--- config.mk ---
export PLATFORM = asap7
export DESIGN_NAME = apb_master_flat
export DESIGN_NICKNAME = d
export VERILOG_FILES = /design/src/rtl/apb_pkg.sv /design/src/rtl/apb_master_if.sv /design/src/rtl/apb_wait_timer.sv /design/src/rtl/apb_master.sv /design/src/flat_wrapper.sv
export SDC_FILE = /design/constraint.sdc
export NUM_CORES = 1
export LEC_CHECK = 0
export ABC_AREA = 1
export ABC_CLOCK_PERIOD_IN_PS = 270
export BUFFER_PORTS_ARGS = -buffer_cell BUFx2_ASAP7_75t_R
export CORE_AREA = 1.5 1.5 21.4 21.6
export CORNER = TC
export CTS_CLUSTER_SIZE = 25
export DETAILED_ROUTE_END_ITERATION = 12
export DIE_AREA = 0 0 22.9 23.1
export PLACE_DENSITY = 0.79
export SLEW_MARGIN = 0
export SYNTH_ARGS = -nofsm -noshare
export SYNTH_HDL_FRONTEND = slang
export SYNTH_SLANG_ARGS = --single-unit
--- constraint.sdc ---
# times in ps, capacitances in fF
create_clock -name PCLK -period 270 [get_ports PCLK]
set_clock_uncertainty 15 [all_clocks]
set_input_delay 81 -clock PCLK [delete_from_list [all_inputs] [get_ports PCLK]]
set_output_delay 81 -clock PCLK [all_outputs]
set_load 10 [all_outputs]
--- src/rtl/apb_pkg.sv ---
// Shared types for the APB requester: FSM state encoding and the captured command record.
package apb_pkg;

    localparam int APB_ADDR_W = 4;
    localparam int APB_DATA_W = 128;

    typedef enum logic [1:0] {
        IDLE,
        SETUP,
        ACCESS,
        RESP
    } apb_state_e;

    typedef struct packed {
        logic                  write;
        logic [APB_ADDR_W-1:0] addr;
        logic [APB_DATA_W-1:0] wdata;
    } apb_cmd_t;

endpackage

--- src/rtl/apb_master_if.sv ---
// Command/response handshake plus APB bus signals seen by the requester (master) and its peer (slave).
interface apb_master_if #(
    parameter int addr_width = apb_pkg::APB_ADDR_W,
    parameter int data_width = apb_pkg::APB_DATA_W
);
    logic                  cmd_valid;
    logic                  cmd_ready;
    logic                  cmd_write;
    logic [addr_width-1:0] cmd_addr;
    logic [data_width-1:0] cmd_wdata;

    logic                  rsp_valid;
    logic                  rsp_ready;
    logic [data_width-1:0] rsp_rdata;
    logic                  rsp_error;

    logic                  PSELx;
    logic                  PENABLE;
    logic                  PWRITE;
    logic [addr_width-1:0] PADDR;
    logic [data_width-1:0] PWDATA;
    logic [data_width-1:0] PRDATA;
    logic                  PREADY;
    logic                  PSLVERR;

    modport master (
        input  cmd_valid, cmd_write, cmd_addr, cmd_wdata, rsp_ready,
        input  PRDATA, PREADY, PSLVERR,
        output cmd_ready, rsp_valid, rsp_rdata, rsp_error,
        output PSELx, PENABLE, PWRITE, PADDR, PWDATA
    );

    modport slave (
        output cmd_valid, cmd_write, cmd_addr, cmd_wdata, rsp_ready,
        output PRDATA, PREADY, PSLVERR,
        input  cmd_ready, rsp_valid, rsp_rdata, rsp_error,
        input  PSELx, PENABLE, PWRITE, PADDR, PWDATA
    );

endinterface

--- src/rtl/apb_wait_timer.sv ---
// ACCESS wait counter for the APB_MASTER_TIMEOUT_EN build: flags the cycle in which the limit is reached.
module apb_wait_timer #(
    parameter int limit = 16
) (
    input  logic clk,
    input  logic rst,
    input  logic clear,
    input  logic enable,
    output logic limit_hit
);
    localparam int CNT_W = (limit > 1) ? $clog2(limit) : 1;

    logic [CNT_W-1:0] count;

    always_ff @(posedge clk) begin
        if (rst || clear) begin
            count <= '0;
        end else if (enable) begin
            count <= count + CNT_W'(1);
        end
    end

    // the limit-th stalled cycle is the one that observes count == limit-1
    assign limit_hit = enable && (count == CNT_W'(limit - 1));

endmodule

--- src/rtl/apb_master.sv ---
// APB requester: one command at a time through SETUP/ACCESS, result returned on a valid/ready port.
// Define APB_MASTER_TIMEOUT_EN to abort ACCESS after timeout_cycles stalled cycles.
//
// state  | meaning
// IDLE   | cmd_ready high, waiting for a command
// SETUP  | PSELx high, PENABLE low, one cycle
// ACCESS | PSELx and PENABLE high, waiting for PREADY
// RESP   | rsp_valid high until rsp_ready
module apb_master
    import apb_pkg::*;
#(
    parameter int addr_width     = APB_ADDR_W,
    parameter int data_width     = APB_DATA_W,
    parameter int timeout_cycles = 16
) (
    input  logic         PCLK,
    input  logic         PRESET,
    apb_master_if.master bus
);
    apb_state_e            state;
    logic                  cmd_ready;
    logic                  rsp_valid;
    logic                  rsp_error;
    logic [data_width-1:0] rsp_rdata;
    logic                  psel;
    logic                  penable;
    logic                  pwrite;
    logic [addr_width-1:0] paddr;
    logic [data_width-1:0] pwdata;
    logic                  accept;

    assign accept = bus.cmd_valid && cmd_ready;

`ifdef APB_MASTER_TIMEOUT_EN
    logic wait_clear;
    logic wait_count;
    logic timeout_hit;

    assign wait_clear = (state == SETUP);
    assign wait_count = (state == ACCESS) && !bus.PREADY;

    apb_wait_timer #(.limit(timeout_cycles)) u_wait_timer (
        .clk       (PCLK),
        .rst       (PRESET),
        .clear     (wait_clear),
        .enable    (wait_count),
        .limit_hit (timeout_hit)
    );
`else
    if (timeout_cycles < 1) begin : g_timeout_unused
    end
`endif

    always_ff @(posedge PCLK) begin
        if (PRESET) begin
            state     <= IDLE;
            cmd_ready <= 1'b0;
            rsp_valid <= 1'b0;
            rsp_error <= 1'b0;
            rsp_rdata <= '0;
            psel      <= 1'b0;
            penable   <= 1'b0;
            pwrite    <= 1'b0;
            paddr     <= '0;
            pwdata    <= '0;
        end else begin
            case (state)
                IDLE: begin
                    if (accept) begin
                        pwrite    <= bus.cmd_write;
                        paddr     <= bus.cmd_addr;
                        pwdata    <= bus.cmd_wdata;
                        psel      <= 1'b1;
                        cmd_ready <= 1'b0;
                        state     <= SETUP;
                    end else begin
                        cmd_ready <= 1'b1;
                    end
                end
                SETUP: begin
                    penable <= 1'b1;
                    state   <= ACCESS;
                end
                ACCESS: begin
                    // PREADY takes priority over a timeout hit in the same cycle
                    if (bus.PREADY) begin
                        psel      <= 1'b0;
                        penable   <= 1'b0;
                        rsp_valid <= 1'b1;
                        rsp_error <= bus.PSLVERR;
                        rsp_rdata <= pwrite ? '0 : bus.PRDATA;
                        state     <= RESP;
                    end
`ifdef APB_MASTER_TIMEOUT_EN
                    else if (timeout_hit) begin
                        psel      <= 1'b0;
                        penable   <= 1'b0;
                        rsp_valid <= 1'b1;
                        rsp_error <= 1'b1;
                        rsp_rdata <= '0;
                        state     <= RESP;
                    end
`endif
                end
                RESP: begin
                    if (bus.rsp_ready) begin
                        rsp_valid <= 1'b0;
                        cmd_ready <= 1'b1;
                        state     <= IDLE;
                    end
                end
                default: state <= IDLE;
            endcase
        end
    end

    assign bus.cmd_ready = cmd_ready;
    assign bus.rsp_valid = rsp_valid;
    assign bus.rsp_rdata = rsp_rdata;
    assign bus.rsp_error = rsp_error;
    assign bus.PSELx     = psel;
    assign bus.PENABLE   = penable;
    assign bus.PWRITE    = pwrite;
    assign bus.PADDR     = paddr;
    assign bus.PWDATA    = pwdata;

endmodule
--- src/flat_wrapper.sv ---
// flat-port wrapper written by rule: the top's interface ports become plain ports
module apb_master_flat import apb_pkg::*;
#(
    parameter int addr_width     = APB_ADDR_W,
    parameter int data_width     = APB_DATA_W,
    parameter int timeout_cycles = 16
)
  (PCLK, PRESET, bus_cmd_valid, bus_cmd_write, bus_cmd_addr, bus_cmd_wdata, bus_rsp_ready, bus_PRDATA, bus_PREADY, bus_PSLVERR, bus_cmd_ready, bus_rsp_valid, bus_rsp_rdata, bus_rsp_error, bus_PSELx, bus_PENABLE, bus_PWRITE, bus_PADDR, bus_PWDATA);
  apb_master_if #(.addr_width(addr_width), .data_width(data_width)) bus_i ();
  input  logic PCLK;
  input  logic PRESET;
  input wire logic [$bits(bus_i.cmd_valid)-1:0] bus_cmd_valid;
  input wire logic [$bits(bus_i.cmd_write)-1:0] bus_cmd_write;
  input wire logic [$bits(bus_i.cmd_addr)-1:0] bus_cmd_addr;
  input wire logic [$bits(bus_i.cmd_wdata)-1:0] bus_cmd_wdata;
  input wire logic [$bits(bus_i.rsp_ready)-1:0] bus_rsp_ready;
  input wire logic [$bits(bus_i.PRDATA)-1:0] bus_PRDATA;
  input wire logic [$bits(bus_i.PREADY)-1:0] bus_PREADY;
  input wire logic [$bits(bus_i.PSLVERR)-1:0] bus_PSLVERR;
  output wire logic [$bits(bus_i.cmd_ready)-1:0] bus_cmd_ready;
  output wire logic [$bits(bus_i.rsp_valid)-1:0] bus_rsp_valid;
  output wire logic [$bits(bus_i.rsp_rdata)-1:0] bus_rsp_rdata;
  output wire logic [$bits(bus_i.rsp_error)-1:0] bus_rsp_error;
  output wire logic [$bits(bus_i.PSELx)-1:0] bus_PSELx;
  output wire logic [$bits(bus_i.PENABLE)-1:0] bus_PENABLE;
  output wire logic [$bits(bus_i.PWRITE)-1:0] bus_PWRITE;
  output wire logic [$bits(bus_i.PADDR)-1:0] bus_PADDR;
  output wire logic [$bits(bus_i.PWDATA)-1:0] bus_PWDATA;
  assign bus_i.cmd_valid = bus_cmd_valid;
  assign bus_i.cmd_write = bus_cmd_write;
  assign bus_i.cmd_addr = bus_cmd_addr;
  assign bus_i.cmd_wdata = bus_cmd_wdata;
  assign bus_i.rsp_ready = bus_rsp_ready;
  assign bus_i.PRDATA = bus_PRDATA;
  assign bus_i.PREADY = bus_PREADY;
  assign bus_i.PSLVERR = bus_PSLVERR;
  assign bus_cmd_ready = bus_i.cmd_ready;
  assign bus_rsp_valid = bus_i.rsp_valid;
  assign bus_rsp_rdata = bus_i.rsp_rdata;
  assign bus_rsp_error = bus_i.rsp_error;
  assign bus_PSELx = bus_i.PSELx;
  assign bus_PENABLE = bus_i.PENABLE;
  assign bus_PWRITE = bus_i.PWRITE;
  assign bus_PADDR = bus_i.PADDR;
  assign bus_PWDATA = bus_i.PWDATA;
  apb_master #(.addr_width(addr_width), .data_width(data_width), .timeout_cycles(timeout_cycles)) u_core (.PCLK(PCLK), .PRESET(PRESET), .bus(bus_i));
endmodule
==> results.md, run 1 <==
- Status: complete, but fails checks
- Failing checks: setup timing
- Hpwl dp: 3990 microns
- Critical path data arrival time: 403 ps
- RSZ-0062 raised after global routing: yes
- Crit path kind: flop to flop
- Num ports: 533
- Port Buffers: 532
- ANT nets after route: 0
- Register-to-Register Path Depth: 5
- PD cells: 11900 mW/mm^2
- CTS buffer count: 35
- Initial Util: 0.490
- Synthesized Nets: 1862
- Pre-CTS setup slack: -5.11 ps
- Die height: 23.1 microns
- Clock Tree Buf Depth: 3
- Clk sink count: 268
- Vias per cell: 6.74
- Worst min-delay path category: primary input to flop
- First-pass GRT wire length: 9660 microns
- Drt first-iter violations: 301
- Largest net degree at the start of global routing: 129
- Worst-margin pin slew: 298 ps
- Design area: 312 sq um
- Htree depth: 2
- Max Clk Rate: 2980 MHz
- Clock Latency Late Sink: 98 ps
- Worst Path Max Fanout: 128
- DR WL M4: 1080 microns
- Drt first pass iters: 4
- Vias: 18.8k
- Row cnt: 74
- Min cycle time layout: 335 ps
- Fraction of layout cells with a size suffix above 1: 0.595
- Crit path required time: 338 ps
- Placer congestion estimate: 0.581
- Peak VDD IR: 4610 uV
- Total power draw: 3.73 mW
- Rel. slew slack: 0.0698
- Die area: 529 sq um
- Final WL: 7460 microns
- M3 Wirelength: 3720 microns
- Max Slew Vio Count: 0
- Post-Route Utilization: 0.787
- Startpoint types: flop
- Core area: 397 sq um
- Placed Area: 236 sq um
- Die width: 22.9 microns
- Area growth, synth to finish: 60.5%
- Final net count: 2887
- Post-synthesis sequential area ratio: 0.402
- Diode count: 0
- Maximum Capacitance Violations: 0
- Worst Setup End Kind: flop
- Yosys Warn Count: 1
- Synth Register Bits: 268
- Final setup viols: 410
- Synthesized cell area: 195 sq um
- DRC: 0
- GRT Residual Overflow: 0
- Wl on M2: 2190 microns
- Final hold vios: 0
- Worst Hold Depth: 4
- Total track usage: 0.144
- Synth Instances: 1595
- Root Buffer: BUFx4
- Worst-path clk slew: 17 ps
- Syn Area/Cell: 0.122 sq um
- Vias in the first global route: 17.2k
- Final worst setup slack: -65.3 ps
- Period utilization: 1.24
- TritonCTS clock tree: done
- Wire per inst: 2.67 microns
- LEAKAGE: 376 nW
- Hold WS: 7.14 ps
- Synth cell types: 19
-- cell usage after synthesis (all sizes together) --
library cell	n	area share
NOR2	276	0.12
DFFHQN	268	0.40
INV	273	0.062
AO21	1	0.00045
OAI21	262	0.16
AOI21	133	0.080
BUF	114	0.053
NAND2	136	0.062
AND2	129	0.058
NOR3	3	0.0025
-- area by class of cell --
class / count / area, sq um
inverters: 273 / 16.0
fillers: 1336 / 84.7
multi-input cells: 940 / 94.7
clock inverters: 2 / 0.175
well taps: 148 / 4.32
clock buffers: 60 / 8.49
repair buffers: 1102 / 111
flip-flops and latches: 268 / 78.2
-- critical path, cell delays in order (launching register included) --
cell and delay (ps):
DFFHQNx2 63, BUFx3 25, BUFx24 28, AND2x2 70, NAND2x1 17, AOI21x1 12
-- report_power, final --
group	total, mW	leakage [nW]	internal [mW]	switching, mW
clock network	1.04	11.2	0.574	0.463
logic	1.35	306	0.573	0.773
registers	1.34	59.5	1.30	0.0452
-- layout by cell type, fill, tap and decap left out, types with 4 or more instances in the layout --
cell	synthesis	final
NAND2x1	134	133
BUFx6f	13	291
BUFx24	0	4
AND2x2	128	127
INVx2	3	267
NOR2x1	275	269
BUFx2	61	415
AOI21x1	133	133
BUFx3	22	390
BUFx4f	9	11
NOR2x2	1	7
BUFx4	7	5
BUFx10	0	8
DFFHQNx1	268	266
OAI21x1	262	262
BUFx8	0	32
-- sequential cells by signal, summed over array words and instances (netlist names) --
signal	cells
u_core.bus.rsp_valid	1
u_core.bus.PSELx	1
u_core.bus.cmd_ready	1
u_core.state	2
u_core.bus.PWDATA	128
u_core.bus.PENABLE	1
u_core.bus.rsp_rdata	128
u_core.bus.PWRITE	1
u_core.bus.rsp_error	1
u_core.bus.PADDR	4
-- layer usage --
metal	vias up	global-route usage	share of wire
M7	-	0	0
M6	0	0	0
M5	0	0.0485	0.064
M4	427	0.0775	0.14
M3	1750	0.300	0.50
M2	9784	0.274	0.29
M1	6870	-	-
-- logic make-up (layout without fill, tap and decap cells) --
group,count (synthesis),in the layout,share of synthesized area
AO/OA/AOI/OAI,396,396,0.237
buffers and inverters,387,1437,0.114
AND/OR/NAND/NOR,544,544,0.247
flip-flops,268,268,0.402
-- final timing paths --
check	start	end	slack, ps
setup / recovery	u_core.bus.PWRITE$_SDFFE_PP0P_	u_core.bus.rsp_rdata[115]$_SDFFE_PP0P_	-65
hold / removal	bus_cmd_wdata[125]	u_core.bus.PWDATA[125]$_SDFFE_PP0P_	7
setup reg to reg	u_core.bus.PWRITE$_SDFFE_PP0P_	u_core.bus.rsp_rdata[115]$_SDFFE_PP0P_	-65
hold reg to reg	u_core.bus.rsp_rdata[125]$_SDFFE_PP0P_	u_core.bus.rsp_rdata[125]$_SDFFE_PP0P_	50
-- stage by stage --
| stage | std cells | TNS (ps) |
|---|---|---|
| 5_1_grt | 2793 | -12226 |
| 4_1_cts | 2643 | -5186 |
| 3_5_place_dp | 2212 | -119 |
| 6_report | 2793 | -9486 |
| 2_1_floorplan | 1595 | 0 |
| 3_3_place_gp | 2212 | -19.8 |
-- repair_timing --
| item | 4_1_cts | 5_1_grt |
|---|---|---|
| gates resized for setup | 1063 | 21 |
| setup endpoints to repair | 266 | 384 |
| setup buffers | 234 | 143 |
| cloned | 0 | 3 |
| hold endpoints to repair | 136 | 4 |
| hold buffers | 135 | 4 |
| pin swaps | 0 | 3 |
Power figures use the tool's default switching activity.
==> run 2: changes to the inputs <==
--- a/config.mk
+++ b/config.mk
@@ -7,7 +7,7 @@
 export LEC_CHECK = 0
 export ABC_AREA = 1
 export ABC_CLOCK_PERIOD_IN_PS = 270
-export BUFFER_PORTS_ARGS = -buffer_cell BUFx2_ASAP7_75t_R
+export BUFFER_PORTS_ARGS = -buffer_cell BUFx4_ASAP7_75t_R
 export CORE_AREA = 1.5 1.5 21.4 21.6
 export CORNER = TC
 export CTS_CLUSTER_SIZE = 25
==> results.md, run 2 (synthesized netlist as in run 1, its figures left out) <==
- Final worst setup slack: -85.6 ps
- Final setup viols: 375
- Rel. slew slack: 0.00945
- CTS buffer count: 34
- Vias per cell: 6.56
- Finished Layout Cells: 2775
- RSZ-0062 raised after global routing: yes
- Clk pwr share: 0.273
- Vias in the first global route: 16.7k
- Min cycle time layout: 356 ps
- GRT Residual Overflow: 0
- Drt first-iter violations: 310
- Hold WS: 8.33 ps
- Placed Area: 250 sq um
- CP bufs+invs: 2
- Die width: 22.9 microns
- Max Slew Vio Count: 0
- Worst Setup End Kind: flop
- Peak VDD IR: 5540 uV
- Core area: 397 sq um
- Worst Path Max Fanout: 128
- Worst path max stage delay: 73 ps
- Worst-margin pin slew: 317 ps
- Placer congestion estimate: 0.592
- Placed cells: 2203
- Final net count: 2869
- Part of the power in registers: 0.361
- Worst-path clk slew: 16 ps
- Port Buffers: 532
- First-pass GRT wire length: 9410 microns
- Die area: 529 sq um
- ANT nets after route: 0
- CP max stage cell: AND2x2
- Crit path kind: flop to flop
- PD cells: 11700 mW/mm^2
- Critical path data arrival time: 424 ps
- Initial Util: 0.490
- Final WL: 7030 microns
- Hpwl dp: 4060 microns
- Startpoint types: flop
- Design area: 319 sq um
- DRC: 0
- Worst min-delay path category: primary input to flop
- Total power draw: 3.72 mW
- Largest net degree at the start of global routing: 129
- Clock Tree Buf Depth: 3
- Max Clk Rate: 2810 MHz
- Failing checks: setup timing
- Status: complete, but fails checks
- Fraction of layout cells with a size suffix above 1: 0.589
- Crit path required time: 339 ps
- Vias: 18.2k
- Clock Latency Late Sink: 96 ps
- Maximum Capacitance Violations: 0
- Wire per inst: 2.53 microns
- Drt first pass iters: 4
- Crit-path cells: BUFx3 > BUFx24 > AND2x2 > NAND2x1 > AOI21x1
- TritonCTS clock tree: done
- Power Internal: 2.47 mW
- LEAKAGE: 388 nW
- Period utilization: 1.32
- Most common library cell in the layout ignoring fill and taps: BUFx3
- Total track usage: 0.140
- Diode count: 0
- Area growth, synth to finish: 63.9%
- Htree depth: 2
- Sw Share: 0.336
- Die height: 23.1 microns
- Final hold vios: 0
- Row cnt: 74
- Psw: 1.25 mW
- Commonest cells after routing, fill and taps aside: 387 x BUFx3, 286 x BUFx6f, 275 x NOR2x1
- Root Buffer: BUFx4
- Combinational group share of total power: 0.366
- Num ports: 533
- Worst path top cell family by delay: simple AND/OR/NAND/NOR gates
- Clk sink count: 268
## run 2: changes by cell type in the layout (fill, tap and decap cells not counted), moves of 2 or more
cell	change
BUFx2	-266
BUFx6f	-5
NOR2x2	-6
BUFx12f	-3
AND2x2	-30
AND2x4	+30
NOR2x1	+6
BUFx3	-3
DFFHQNx2	-2
BUFx4f	-5
BUFx4	+265
INVx2	-2
## run 2: worst reg2reg max path, stage delays in order (launching register included)
cell and delay, ps:
DFFHQNx3 73, BUFx3 27, BUFx24 29, AND2x2 171, NAND2x1 17, AOI21x1 12
## run 2: area by class of cell
cell class / instances / area, sq um
repair buffers: 1085 / 116
multi-input cells: 940 / 96.0
flip-flops and latches: 268 / 78.2
fillers: 1386 / 78.1
inverters: 273 / 16.0
clock buffers: 60 / 8.44
well taps: 148 / 4.32
clock inverters: 1 / 0.0729
## run 2: power by group through the flow
stage | Combinational [mW] | Clock (mW) | Sequential [mW]
4_1_cts | 1.25 | 1.01 | 1.34
5_1_grt | 1.39 | 1.06 | 1.34
3_3_place_gp | 1.04 | 0 | 1.36
2_1_floorplan | 0.752 | 0 | 1.36
6_report | 1.36 | 1.02 | 1.34
3_5_place_dp | 1.05 | 0 | 1.36
## run 2: repair_timing
item | in CTS | in global routing
hold endpoints to repair | 134 | 1
pin swaps | 0 | 25
gates resized for setup | 797 | 31
endpoints found under the setup margin | 266 | 331
hold buffers | 134 | 1
setup buffers | 234 | 142
## run 2: stage by stage
step	setup TNS, ps	utilization	setup slack (ps)
after floorplan	0	-	10.2
after global routing	-10214	0.803	-45.7
after CTS	-5153	0.767	-45.7
after detailed placement	-1254	0.631	-15.5
after global placement	-1232	0.631	-14.2
final	-10060	0.803	-85.6
## run 2: metal layers
metal  part of all wire  up-vias  wire, microns  GRT usage
M4                 0.14      387            967     0.0766
M2                 0.31     9449           2150      0.274
M7                    0        -              0          0
M5                0.064        4            448     0.0544
M6                    0        0              0          0
M1                    -     6834              -          -
M3                 0.49     1530           3460      0.282
## run 2: final timing paths
| kind | from | to | slack (ps) | cells past startpoint |
|---|---|---|---|---|
| setup / recovery | u_core.bus.PWRITE$_SDFFE_PP0P_ | u_core.bus.rsp_rdata[77]$_SDFFE_PP0P_ | -86 | 5 |
| hold / removal | PRESET | u_core.bus.PWDATA[31]$_SDFFE_PP0P_ | 8 | 4 |
| setup reg to reg | u_core.bus.PWRITE$_SDFFE_PP0P_ | u_core.bus.rsp_rdata[77]$_SDFFE_PP0P_ | -86 | 5 |
| hold reg to reg | u_core.bus.rsp_rdata[56]$_SDFFE_PP0P_ | u_core.bus.rsp_rdata[56]$_SDFFE_PP0P_ | 52 | 3 |
==> run 3: changes to the inputs <==
==> constraint.sdc (replaced) <==
# times in ps, capacitances in fF
create_clock -name PCLK -period 270 [get_ports PCLK]
set_clock_uncertainty 15 [all_clocks]
set_input_delay 13.5 -clock PCLK [delete_from_list [all_inputs] [get_ports PCLK]]
set_output_delay 13.5 -clock PCLK [all_outputs]
set_load 10 [all_outputs]
==> results.md, run 3 (synthesized netlist as in run 1, its figures left out) <==
- Reg2reg setup slack: -34 ps
- TritonCTS clock tree: done
- Drt first pass iters: 4
- Final WL: 8150 microns
- Placed cells: 2200
- Period utilization: 1.13
- GRT Residual Overflow: 0
- Vias in the first global route: 16.7k
- Rel. slew slack: 0.335
- Max Slew Vio Count: 0
- Port Buffers: 532
- Min-Delay Endpoint: u_core.bus.PWDATA[3]$_SDFFE_PP0P_
- Min cycle time layout: 304 ps
- PD cells: 11100 mW/mm^2
- Hpwl dp: 4050 microns
- Crit path kind: flop to flop
- Final worst setup slack: -34.3 ps
- Fraction of layout cells with a size suffix above 1: 0.572
- Worst Setup End Kind: flop
- Vias per cell: 6.50
- Total track usage: 0.133
- Initial Util: 0.490
- Clock Latency Late Sink: 97 ps
- Worst-path clk slew: 17 ps
- Htree depth: 2
- Die area: 529 sq um
- Placer congestion estimate: 0.597
- Largest net degree at the start of global routing: 83
- Die height: 23.1 microns
- R2R Path End: u_core.bus.rsp_rdata[51]$_SDFFE_PP0P_
- Commonest cells after routing, fill and taps aside: 1010 x BUFx2, 536 x BUFx4, 275 x NOR2x1
- Status: complete, but fails checks
- Peak VDD IR: 5740 uV
- Diode count: 0
- Core area: 397 sq um
- First-pass GRT wire length: 9030 microns
- Worst min-delay path category: primary input to flop
- Worst min-delay path startpoint: bus_cmd_wdata[3]
- Drt first-iter violations: 349
- Vias: 21.2k
- Total power draw: 3.68 mW
- Row cnt: 74
- Worst Hold Depth: 5
- Final hold vios: 75
- LEAKAGE: 331 nW
- Final setup viols: 75
- RSZ-0062 raised after global routing: yes
- Critical path data arrival time: 374 ps
- Wire per inst: 2.50 microns
- Startpoint types: flop
- Finished Layout Cells: 3262
- Max Clk Rate: 3290 MHz
- Crit path required time: 340 ps
- Final net count: 3361
- Failing checks: hold timing, setup timing
- Num ports: 533
- ANT nets after route: 0
- Most common library cell in the layout ignoring fill and taps: BUFx2
- Clk sink count: 268
- Area growth, synth to finish: 70.9%
- Clock Tree Buf Depth: 3
- Hold WS: -30.8 ps
- Layout fillers: 1306
- Worst Path Max Fanout: 77
- Maximum Capacitance Violations: 0
- Worst-margin pin slew: 213 ps
- Reg2reg start: u_core.bus.PWRITE$_SDFFE_PP0P_
- DRC: 0
- Root Buffer: BUFx4
- Die width: 22.9 microns
- CTS buffer count: 35
- Register-to-Register Path Depth: 7
run 3: cell types whose count changed in the layout (fill, tap and decap cells not counted), moves of 4 or more:
cell | before | now
NAND2x1 | 134 | 127
BUFx4 | 270 | 536
BUFx3 | 387 | 13
AND2x4 | 32 | 21
NAND2x2 | 2 | 9
BUFx10 | 9 | 5
BUFx2 | 149 | 1010
INVx2 | 265 | 2
INVx1 | 4 | 267
AND2x2 | 97 | 108
BUFx6f | 286 | 22
run 3: what timing repair did:
item                       in CTS  in global routing
pin swaps                       0                 16
setup buffers                   2                  3
hold endpoints to repair      268                258
resized for setup               6                 39
cloned                          1                  0
hold buffers                  455                544
setup endpoints to repair       1                100
run 3: worst max-delay path by stage:
stage | depth (start not counted) | from | slack, ps | to
after floorplan | 7 | u_core.bus.cmd_ready$_SDFFE_PP0P_ | 10 | u_core.state[0]$_SDFFE_PP0P_
after global placement | 6 | u_core.state[1]$_SDFFE_PP0P_ | 15 | u_core.bus.PWDATA[97]$_SDFFE_PP0P_
after detailed placement | 6 | u_core.state[1]$_SDFFE_PP0P_ | 13 | u_core.bus.PWDATA[108]$_SDFFE_PP0P_
after CTS | 3 | u_core.bus.PWRITE$_SDFFE_PP0P_ | 0.06 | bus_PWRITE
after global routing | 7 | u_core.bus.PWRITE$_SDFFE_PP0P_ | -17 | u_core.bus.rsp_rdata[51]$_SDFFE_PP0P_
final | 7 | u_core.bus.PWRITE$_SDFFE_PP0P_ | -34 | u_core.bus.rsp_rdata[51]$_SDFFE_PP0P_
run 3: metrics by stage:
stage	util	setup WS [ps]	setup TNS, ps	instance area, sq um
floorplan	-	10.2	0	195
global placement	0.627	15.4	0	249
detailed placement	0.627	13.2	0	249
CTS	0.732	0.0552	0	291
global route	0.838	-17.4	-617	333
finish	0.838	-34.3	-1619	333
run 3: area by class of cell:
type / count / area, sq um / area share
Inverter: 273 / 12.2 / 0.0366
Multi-Input combinational cell: 940 / 95.9 / 0.288
Tap cell: 148 / 4.32 / 0.0130
Sequential cell: 268 / 78.2 / 0.235
Clock buffer: 56 / 7.93 / 0.0238
Clock inverter: 1 / 0.0729 / 0.000219
Timing Repair Buffer: 1576 / 134 / 0.403
run 3: critical path: stages (launching register included):
cell      delay [ps]
DFFHQNx3          76
BUFx6f            25
BUFx4f            19
BUFx16f           22
AND2x2            50
BUFx2             20
NAND2x1           13
AOI21x1           11
run 3: power breakdown:
group          switching (mW)  internal (mW)  leakage, nW
sequential             0.0304           1.30         59.6
combinational           0.787          0.579          261
clock                   0.450          0.536         10.3
run 3: routing by layer:
layer	vias up	track usage	wire length, microns
M4	484	0.0701	1100
M7	-	0	13
M2	10900	0.264	2280
M5	8	0.0495	603
M6	4	0	0
M1	7812	-	-
M3	2001	0.267	4140
